[src/rtl/ex_stage.sv]
// RV32I execute stage: operand forwarding, source muxing, ALU and branch/jump resolution.
// Results are captured into the EX/MEM register. The redirect outputs go combinationally to fetch.
module ex_stage #(
    parameter int unsigned XLEN = 32,
    parameter int unsigned REGW = 5
) (
    input  logic            clk,
    input  logic            reset,
    input  logic            RegWriteE,
    input  logic            MemWriteE,
    input  logic            JumpE,
    input  logic            JalrE,
    input  logic            BranchE,
    input  logic            ALUSrcAE,
    input  logic [1:0]      ALUSrcBE,
    input  logic [1:0]      ResultSrcE,
    input  logic [3:0]      ALUControlE,
    input  logic [2:0]      funct3E,
    input  logic [XLEN-1:0] RD1E,
    input  logic [XLEN-1:0] RD2E,
    input  logic [XLEN-1:0] PCE,
    input  logic [XLEN-1:0] PCPlus4E,
    input  logic [XLEN-1:0] ImmExtE,
    input  logic [REGW-1:0] RdE,
    input  logic [1:0]      ForwardAE,
    input  logic [1:0]      ForwardBE,
    input  logic [XLEN-1:0] ResultW,
    output logic            PCSrcE,
    output logic [XLEN-1:0] PCTargetE,
    output logic            RegWriteM,
    output logic            MemWriteM,
    output logic [1:0]      ResultSrcM,
    output logic [2:0]      funct3M,
    output logic [XLEN-1:0] ALUResultM,
    output logic [XLEN-1:0] WriteDataM,
    output logic [XLEN-1:0] PCPlus4M,
    output logic [REGW-1:0] RdM
);

    localparam int unsigned SHW = $clog2(XLEN);

    typedef enum logic [3:0] {
        ALU_ADD  = 4'd0,
        ALU_SUB  = 4'd1,
        ALU_AND  = 4'd2,
        ALU_OR   = 4'd3,
        ALU_XOR  = 4'd4,
        ALU_SLT  = 4'd5,
        ALU_SLTU = 4'd6,
        ALU_SLL  = 4'd7,
        ALU_SRL  = 4'd8,
        ALU_SRA  = 4'd9,
        ALU_PASS = 4'd10
    } alu_op_e;

    logic [XLEN-1:0] fwd_a, fwd_b, src_a, src_b;
    logic [XLEN-1:0] alu_result_d, jalr_sum;
    logic [SHW-1:0]  shamt;
    logic            br_cond;

    logic            reg_write_q, mem_write_q;
    logic [1:0]      result_src_q;
    logic [2:0]      funct3_q;
    logic [XLEN-1:0] alu_result_q, write_data_q, pc_plus4_q;
    logic [REGW-1:0] rd_q;

    // Forward-from-M uses this stage's own registered result.
    always_comb begin
        fwd_a = RD1E;
        fwd_b = RD2E;
        case (ForwardAE)
            2'b01:   fwd_a = ResultW;
            2'b10:   fwd_a = alu_result_q;
            default: fwd_a = RD1E;
        endcase
        case (ForwardBE)
            2'b01:   fwd_b = ResultW;
            2'b10:   fwd_b = alu_result_q;
            default: fwd_b = RD2E;
        endcase
    end

    always_comb begin
        src_a = ALUSrcAE ? PCE : fwd_a;
        src_b = fwd_b;
        case (ALUSrcBE)
            2'b01:   src_b = ImmExtE;
            2'b10:   src_b = XLEN'(4);
            2'b11:   src_b = '0;
            default: src_b = fwd_b;
        endcase
    end

    always_comb begin
        alu_result_d = '0;
        shamt        = src_b[SHW-1:0];
        case (alu_op_e'(ALUControlE))
            ALU_ADD:  alu_result_d = src_a + src_b;
            ALU_SUB:  alu_result_d = src_a - src_b;
            ALU_AND:  alu_result_d = src_a & src_b;
            ALU_OR:   alu_result_d = src_a | src_b;
            ALU_XOR:  alu_result_d = src_a ^ src_b;
            ALU_SLT:  alu_result_d = XLEN'($signed(src_a) < $signed(src_b));
            ALU_SLTU: alu_result_d = XLEN'(src_a < src_b);
            ALU_SLL:  alu_result_d = src_a << shamt;
            ALU_SRL:  alu_result_d = src_a >> shamt;
            ALU_SRA:  alu_result_d = XLEN'($signed(src_a) >>> shamt);
            ALU_PASS: alu_result_d = src_b;
            default:  alu_result_d = '0;
        endcase
    end

    // Branch condition compares forwarded register operands, never the ALU sources.
    always_comb begin
        br_cond = 1'b0;
        case (funct3E)
            3'b000:  br_cond = (fwd_a == fwd_b);
            3'b001:  br_cond = (fwd_a != fwd_b);
            3'b100:  br_cond = ($signed(fwd_a) < $signed(fwd_b));
            3'b101:  br_cond = ($signed(fwd_a) >= $signed(fwd_b));
            3'b110:  br_cond = (fwd_a < fwd_b);
            3'b111:  br_cond = (fwd_a >= fwd_b);
            default: br_cond = 1'b0;
        endcase
    end

    assign jalr_sum  = fwd_a + ImmExtE;
    assign PCSrcE    = JumpE | (BranchE & br_cond);
    assign PCTargetE = JalrE ? {jalr_sum[XLEN-1:1], 1'b0} : (PCE + ImmExtE);

    always_ff @(posedge clk or negedge reset) begin
        if (!reset) begin
            reg_write_q  <= 1'b0;
            mem_write_q  <= 1'b0;
            result_src_q <= '0;
            funct3_q     <= '0;
            alu_result_q <= '0;
            write_data_q <= '0;
            pc_plus4_q   <= '0;
            rd_q         <= '0;
        end else begin
            reg_write_q  <= RegWriteE;
            mem_write_q  <= MemWriteE;
            result_src_q <= ResultSrcE;
            funct3_q     <= funct3E;
            alu_result_q <= alu_result_d;
            write_data_q <= fwd_b;
            pc_plus4_q   <= PCPlus4E;
            rd_q         <= RdE;
        end
    end

    assign RegWriteM  = reg_write_q;
    assign MemWriteM  = mem_write_q;
    assign ResultSrcM = result_src_q;
    assign funct3M    = funct3_q;
    assign ALUResultM = alu_result_q;
    assign WriteDataM = write_data_q;
    assign PCPlus4M   = pc_plus4_q;
    assign RdM        = rd_q;

endmodule

[config.mk]
export PLATFORM = asap7
export DESIGN_NAME = ex_stage
export DESIGN_NICKNAME = d
export VERILOG_FILES = /design/src/rtl/ex_stage.sv
export SDC_FILE = /design/constraint.sdc
export NUM_CORES = 1
export LEC_CHECK = 0
export ABC_AREA = 1
export BUFFER_PORTS_ARGS = -buffer_cell BUFx4_ASAP7_75t_R
export CAP_MARGIN = 20
export CORE_UTILIZATION = 65
export CORNER = TC
export DETAILED_ROUTE_END_ITERATION = 16
export PLACE_DENSITY = 0.89
export SYNTH_ARGS = -nofsm -noshare
export SYNTH_HDL_FRONTEND = slang
export SYNTH_SLANG_ARGS = --single-unit
[constraint.sdc]
# times in ps, capacitances in fF
create_clock -name clk -period 1550 [get_ports clk]
set_input_delay 155 -clock clk [delete_from_list [all_inputs] [get_ports clk]]
set_output_delay 155 -clock clk [all_outputs]
set_load 10 [all_outputs]
==> summary.md, run 1 <==
| Metric | Value |
|---|---|
| Outcome | `complete, no violations` |
| FFs w/ async S/R, synth | `1.00` |
| Routed M4 length | `2500 µm` |
| TritonRoute pass-1 iters | `6` |
| Commonest non-fill, non-tap cell in the layout | `NAND2x1` |
| Mapped Cells | `3722` |
| Avg Vias per Cell | `8.17` |
| Worst path cell trace | `BUFx4 > XOR2x2 > NOR2x1 > NOR2x1 > INVx1 > FAx1 > INVx1 > FAx1 > INVx1 > OAI21x1 > AOI21x1 > AOI21x1 > NOR2x1 > OAI21x1 > OAI21x1 > AO21x1 > XOR2x2 > OAI21x1 > BUFx4` |
| Synth top area share | `0.141` |
| Endpoints failing setup | `0` |
| Minimum clock period | `940 ps` |
| Final GP Congestion | `0.712` |
| H-tree levels | `3` |
| Hpwl dp | `10400 µm` |
| CTS tree | `built` |
| Clock insertion delay at the later pin of the skew report | `65 ps` |
| Setup ws final | `610 ps` |
| Clk_skew | `6.16 ps` |
| Post-route cell area | `426 µm²` |
| Primary FF master, synth | `DFFASRHQNx1` |
| Pwr dens | `1590 nW/µm²` |
| Chip height | `26.3 µm` |
| Yosys cell types | `43` |
| 1st-iter DRT viols | `702` |
| Post-DRT Antenna Nets | `0` |
| Layout overhead on the synthesized area | `10.8%` |
| Die width | `26.3 µm` |
| DP Worst Slack | `621 ps` |
| Post-synthesis sequential area ratio | `0.107` |
| CTS sink cnt | `108` |
| Worst IR Drop VDD | `0.750 mV` |
| NumNets Final | `4323` |
| Row count | `89` |
| M2 wire length | `3400 µm` |
| Wire per inst | `2.86 µm` |
| Final wirelength | `12200 µm` |
| Io pins | `361` |
| Most used cell, CP | `OAI21x1` |
| Crit end category | `output port` |
| Crit-path max cell delay | `124 ps` |
| Most frequent cells in the layout | `617 x NAND2x1, 606 x INVx1, 488 x NOR2x1` |
| Clk buf depth | `2` |
| CP Max Fanout | `32` |
| CP Launch Type | `primary input` |
| Worst slew margin | `0.0962` |
| Placed cell area | `422 µm²` |
| Syn_area_per_cell | `0.103 µm²` |
| M3 Routed Length | `5720 µm` |
| Clk Tree Root Cell | `BUFx8` |
| N_diodes | `0` |
| Slew Limit Fails | `0` |
| Hold_buf cts | `0` |
| Starting Density | `0.659` |
| Port Buf Inserts | `360` |
| Worst hold path class | `primary input to register` |
| YS warnings | `1` |
| Number of CTS-inserted buffers | `9` |
| GRT Total Usage | `0.206` |
| Final core occ | `0.730` |
| Die ar. | `692 µm²` |
| Crit path required time | `1395 ps` |
| Netlist Area Pre-Place | `384 µm²` |
| Share of layout cells above drive strength 1 | `0.220` |
| CTS clk-pin slew, worst paths | `24 ps` |
| RSZ-0062 raised after global routing | `false` |
| Via count | `35000` |
| Slew @ Worst Pin | `289 ps` |
| CP max-delay cell | `XOR2x2` |
| P_leak | `323 nW` |
| GR Overflow Total | `0` |
| Critical path class | `primary input to output port` |
| Gates resized, CTS repair | `0` |
| Vias in the first global route | `30100` |
| Drt drc | `0` |
| Synth area leaders | `NAND2x1 14%, OAI21x1 12%, AOI21x1 11%` |
| Pin count of the biggest net entering global routing | `77` |
| Post-route setup TNS | `0 ps` |
| Buffer count from post-CTS setup fixing | `0` |
| Register bit total from synthesis | `108` |
| Max-capacitance violation count | `0` |
| FMAX | `1060 MHz` |
| Final worst-path cycle share | `0.607` |
| First-pass GRT wire length | `17700 µm` |
| Synth area leader | `NAND2x1` |
| Critical Path AT | `785 ps` |
| Core Area | `583 µm²` |
| Hold violation count in the final report | `0` |
worst paths after layout:
kind / startpoint / end / slack (ps) / depth (start not counted)
worst max-delay path: ForwardAE[0] / PCTargetE[27] / 610 / 19
worst min-delay path: PCPlus4E[2] / PCPlus4M[2]$_DFF_PN0_ / 96 / 1
worst max register to register: ALUResultM[1]$_DFF_PN0_ / ALUResultM[26]$_DFF_PN0_ / 846 / 16
worst min register to register: ALUResultM[7]$_DFF_PN0_ / WriteDataM[7]$_DFF_PN0_ / 100 / 3
max in group asynchronous: reset / PCPlus4M[0]$_DFF_PN0_ / 1284 / 2
min in group asynchronous: reset / WriteDataM[30]$_DFF_PN0_ / 120 / 1
Yosys cell counts, types with 50 or more instances:
| library cell | instances |
|---|---|
| INVx1 | 608 |
| BUFx2 | 85 |
| DFFASRHQNx1 | 108 |
| AO21x1 | 196 |
| OAI21x1 | 397 |
| XOR2x2 | 127 |
| NAND2x1 | 617 |
| NOR2x1 | 488 |
| XNOR2x2 | 50 |
| AND2x2 | 171 |
| AOI21x1 | 374 |
| OA21x2 | 81 |
| NAND3x1 | 81 |
flip-flops by register name, indices dropped and copies added, names as in the netlist:
name	flops
ALUResultM	32
PCPlus4M	32
WriteDataM	32
RdM	5
funct3M	3
ResultSrcM	2
MemWriteM	1
RegWriteM	1
report_power, final:
group	switching (mW)	total [mW]	internal, mW
Combinational	0.353	0.536	0.182
Clock	0.0375	0.0612	0.0237
Sequential	0.00552	0.0795	0.0740
routing by layer:
metal	GRT usage	up-vias	share of wire
M7	0	-	0
M6	0	0	0.00082
M5	0.0587	19	0.049
M4	0.0953	555	0.20
M3	0.411	3831	0.47
M2	0.441	18000	0.28
M1	-	12600	-
worst max-delay path: cells and delay by family:
family	cells	cell delay, ps
and+or+nand+nor	3	99
adders and majority gates	2	54
buffers and inverters	5	151
xor gates and xnor gates	2	158
AOI/OAI and AO/OA	7	142
cell families (layout without fill, tap and decap cells):
group	count (synthesis)	count (layout)	synth area share
other	1	108	0.000114
AND/OR/NAND/NOR	1521	1521	0.371
flip-flops	108	108	0.107
AO/OA/AOI/OAI	1158	1158	0.342
adder cells (fa/ha/maj)	18	18	0.00729
XOR/XNOR	179	179	0.0748
buffers and inverters	737	1010	0.0981
final cells by class:
class                   instances  area, µm²
inverters                     618       27.4
clock inverters                 7       2.06
flip-flops and latches        108       40.9
multi-input cells            2876        305
well taps                     178       5.19
tie cells                     108       4.72
fillers                      3065        157
repair buffers                376       38.4
clock buffers                   9       1.57
per-stage QoR:
stage          cells  total power [mW]  hold WS [ps]
6_report        4280             0.676          95.6
5_1_grt         4280             0.691          93.1
4_1_cts         4280             0.666          94.4
3_5_place_dp    4264             0.606          96.4
3_3_place_gp    4263             0.602          97.5
2_1_floorplan   3829             0.510          88.0
Power figures use the tool's default switching activity.
==> inputs of run 2 (changes only) <==
--- a/config.mk
+++ b/config.mk
@@ -8,10 +8,10 @@
 export ABC_AREA = 1
 export BUFFER_PORTS_ARGS = -buffer_cell BUFx4_ASAP7_75t_R
 export CAP_MARGIN = 20
-export CORE_UTILIZATION = 65
+export CORE_UTILIZATION = 61
 export CORNER = TC
 export DETAILED_ROUTE_END_ITERATION = 16
-export PLACE_DENSITY = 0.89
+export PLACE_DENSITY = 0.84
 export SYNTH_ARGS = -nofsm -noshare
 export SYNTH_HDL_FRONTEND = slang
 export SYNTH_SLANG_ARGS = --single-unit
==> constraint.sdc (replaced) <==
# times in ps, capacitances in fF
create_clock -name clk -period 870 [get_ports clk]
set_input_delay 87 -clock clk [delete_from_list [all_inputs] [get_ports clk]]
set_output_delay 87 -clock clk [all_outputs]
set_load 10 [all_outputs]
==> summary.md, run 2 (same netlist as run 1, synthesis figures left out) <==
| Metric | Value |
|---|---|
| Crit-path max cell delay | `66 ps` |
| Dpl cells | `4278` |
| First-pass GRT wire length | `17700 µm` |
| Slew @ Worst Pin | `248 ps` |
| Clk buf depth | `2` |
| FMAX | `1380 MHz` |
| Buffer count from post-CTS setup fixing | `0` |
| RSZ-0062 raised after global routing | `false` |
| Row count | `92` |
| Number of CTS-inserted buffers | `9` |
| Worst IR Drop VDD | `1.44 mV` |
| Hold violation count in the final report | `0` |
| Worst path cell trace | `BUFx4 > XOR2x2 > BUFx3 > NOR2x1 > NOR2x1 > XOR2x2 > NOR2x1 > NAND2x1 > INVx1 > NAND2x1 > NOR2x1 > NAND2x1 > NAND2x1 > AOI21x1 > OAI21x1 > AND2x2 > OAI21x1 > BUFx4` |
| R2R Path End | `ALUResultM[6]$_DFF_PN0_` |
| GR Overflow Total | `0` |
| Io pins | `361` |
| CP Launch Type | `primary input` |
| Chip height | `27.1 µm` |
| Crit path required time | `783 ps` |
| Max-capacitance violation count | `0` |
| Hold_buf cts | `0` |
| TritonRoute pass-1 iters | `5` |
| Clock insertion delay at the later pin of the skew report | `64 ps` |
| Post-route insts no fill | `4294` |
| Layout overhead on the synthesized area | `11.0%` |
| CTS tree | `built` |
| NumNets Final | `4331` |
| GRT Total Usage | `0.198` |
| Hold path endpoint | `PCPlus4M[5]$_DFF_PN0_` |
| H-tree levels | `3` |
| Wire per inst | `2.88 µm` |
| Clk Tree Root Cell | `BUFx8` |
| DP Worst Slack | `153 ps` |
| P_leak | `324 nW` |
| N_diodes | `0` |
| Hpwl dp | `10600 µm` |
| Most frequent cells in the layout | `617 x NAND2x1, 606 x INVx1, 488 x NOR2x1` |
| Pwr dens | `2840 nW/µm²` |
| Die width | `27.1 µm` |
| Hold path depth | `1` |
| Minimum clock period | `725 ps` |
| Outcome | `complete, no violations` |
| Avg Vias per Cell | `7.98` |
| Critical Path AT | `638 ps` |
| Area of the multi-input gates | `305 µm²` |
| Post-DRT Antenna Nets | `0` |
| Overall power | `1.21 mW` |
| Core Area | `622 µm²` |
| Worst slew margin | `0.224` |
| Setup ws final | `145 ps` |
| Pin count of the biggest net entering global routing | `70` |
| Critical path class | `primary input to output port` |
| Gates resized, CTS repair | `0` |
| Starting Density | `0.617` |
| Start of the worst register-to-register path | `ALUResultM[1]$_DFF_PN0_` |
| Final GP Congestion | `0.720` |
| Commonest non-fill, non-tap cell in the layout | `NAND2x1` |
| Final worst-path cycle share | `0.833` |
| Port Buf Inserts | `360` |
| Final wirelength | `12400 µm` |
| Fillcell total | `3580` |
| CP Max Fanout | `31` |
| Drt drc | `0` |
| R2R cell count | `15` |
| Reg2Reg Setup Slack | `274 ps` |
| CTS sink cnt | `108` |
| 1st-iter DRT viols | `621` |
| Slew Limit Fails | `0` |
| Vias in the first global route | `29900` |
| Hold path startpoint | `PCPlus4E[5]` |
| Endpoints failing setup | `0` |
| Share of layout cells above drive strength 1 | `0.222` |
| Post-route setup TNS | `0 ps` |
| CTS clk-pin slew, worst paths | `24 ps` |
| CP max-delay cell | `BUFx3` |
| Clk_skew | `6.20 ps` |
| Die ar. | `734 µm²` |
| Via count | `34300` |
| Worst hold path class | `primary input to register` |
| Crit end category | `output port` |
| Final core occ | `0.685` |
| Seq. cell area | `40.9 µm²` |
## run 2: cell count changes in the layout (fill, tap and decap cells not counted), sizes merged
cell     change
BUF          +8
CKINVDC      -1
INV          +1
## run 2: how the worst max path moves through the flow
stage | start | endpoint | slack, ps | depth (start not counted)
6_report | ForwardAE[0] | PCTargetE[28] | 145 | 18
5_1_grt | ForwardAE[1] | PCTargetE[27] | 123 | 21
4_1_cts | ForwardAE[1] | PCTargetE[27] | 152 | 21
3_5_place_dp | ForwardAE[1] | PCTargetE[27] | 153 | 21
3_3_place_gp | ForwardAE[1] | PCTargetE[27] | 154 | 21
2_1_floorplan | ForwardAE[1] | PCTargetE[11] | 228 | 20
## run 2: power breakdown
part | internal (mW) | leakage (nW) | total [mW] | switching [mW]
Clock | 0.0435 | 3.55 | 0.114 | 0.0706
Sequential | 0.132 | 18.4 | 0.142 | 0.0102
Combinational | 0.323 | 302 | 0.953 | 0.629
## run 2: through the flow
stage	cell area, µm²	hold WS, ps
2_1_floorplan	389	65.8
3_3_place_gp	423	82.0
3_5_place_dp	423	82.0
4_1_cts	426	25.9
5_1_grt	426	25.2
6_report	426	28.1
## run 2: layout make-up
| class | instances | area share |
|---|---|---|
| Clock buffer | 9 | 0.00369 |
| Inverter | 618 | 0.0643 |
| Timing Repair Buffer | 384 | 0.0915 |
| Sequential cell | 108 | 0.0960 |
| Multi-Input combinational cell | 2876 | 0.716 |
| Clock inverter | 7 | 0.00448 |
| Tie cell | 108 | 0.0111 |
| Tap cell | 184 | 0.0126 |
## run 2: critical path: cells and delay by family
family,cells,cell delay [ps]
simple gates,9,214
buf+inv,4,161
xor+xnor,2,86
compound gates,3,55
## run 2: routing by layer
layer  routed length, µm  global-route usage
M7                     0                   0
M6                     8                   0
M5                   637              0.0590
M4                  2480               0.103
M3                  5730               0.393
M2                  3530               0.414
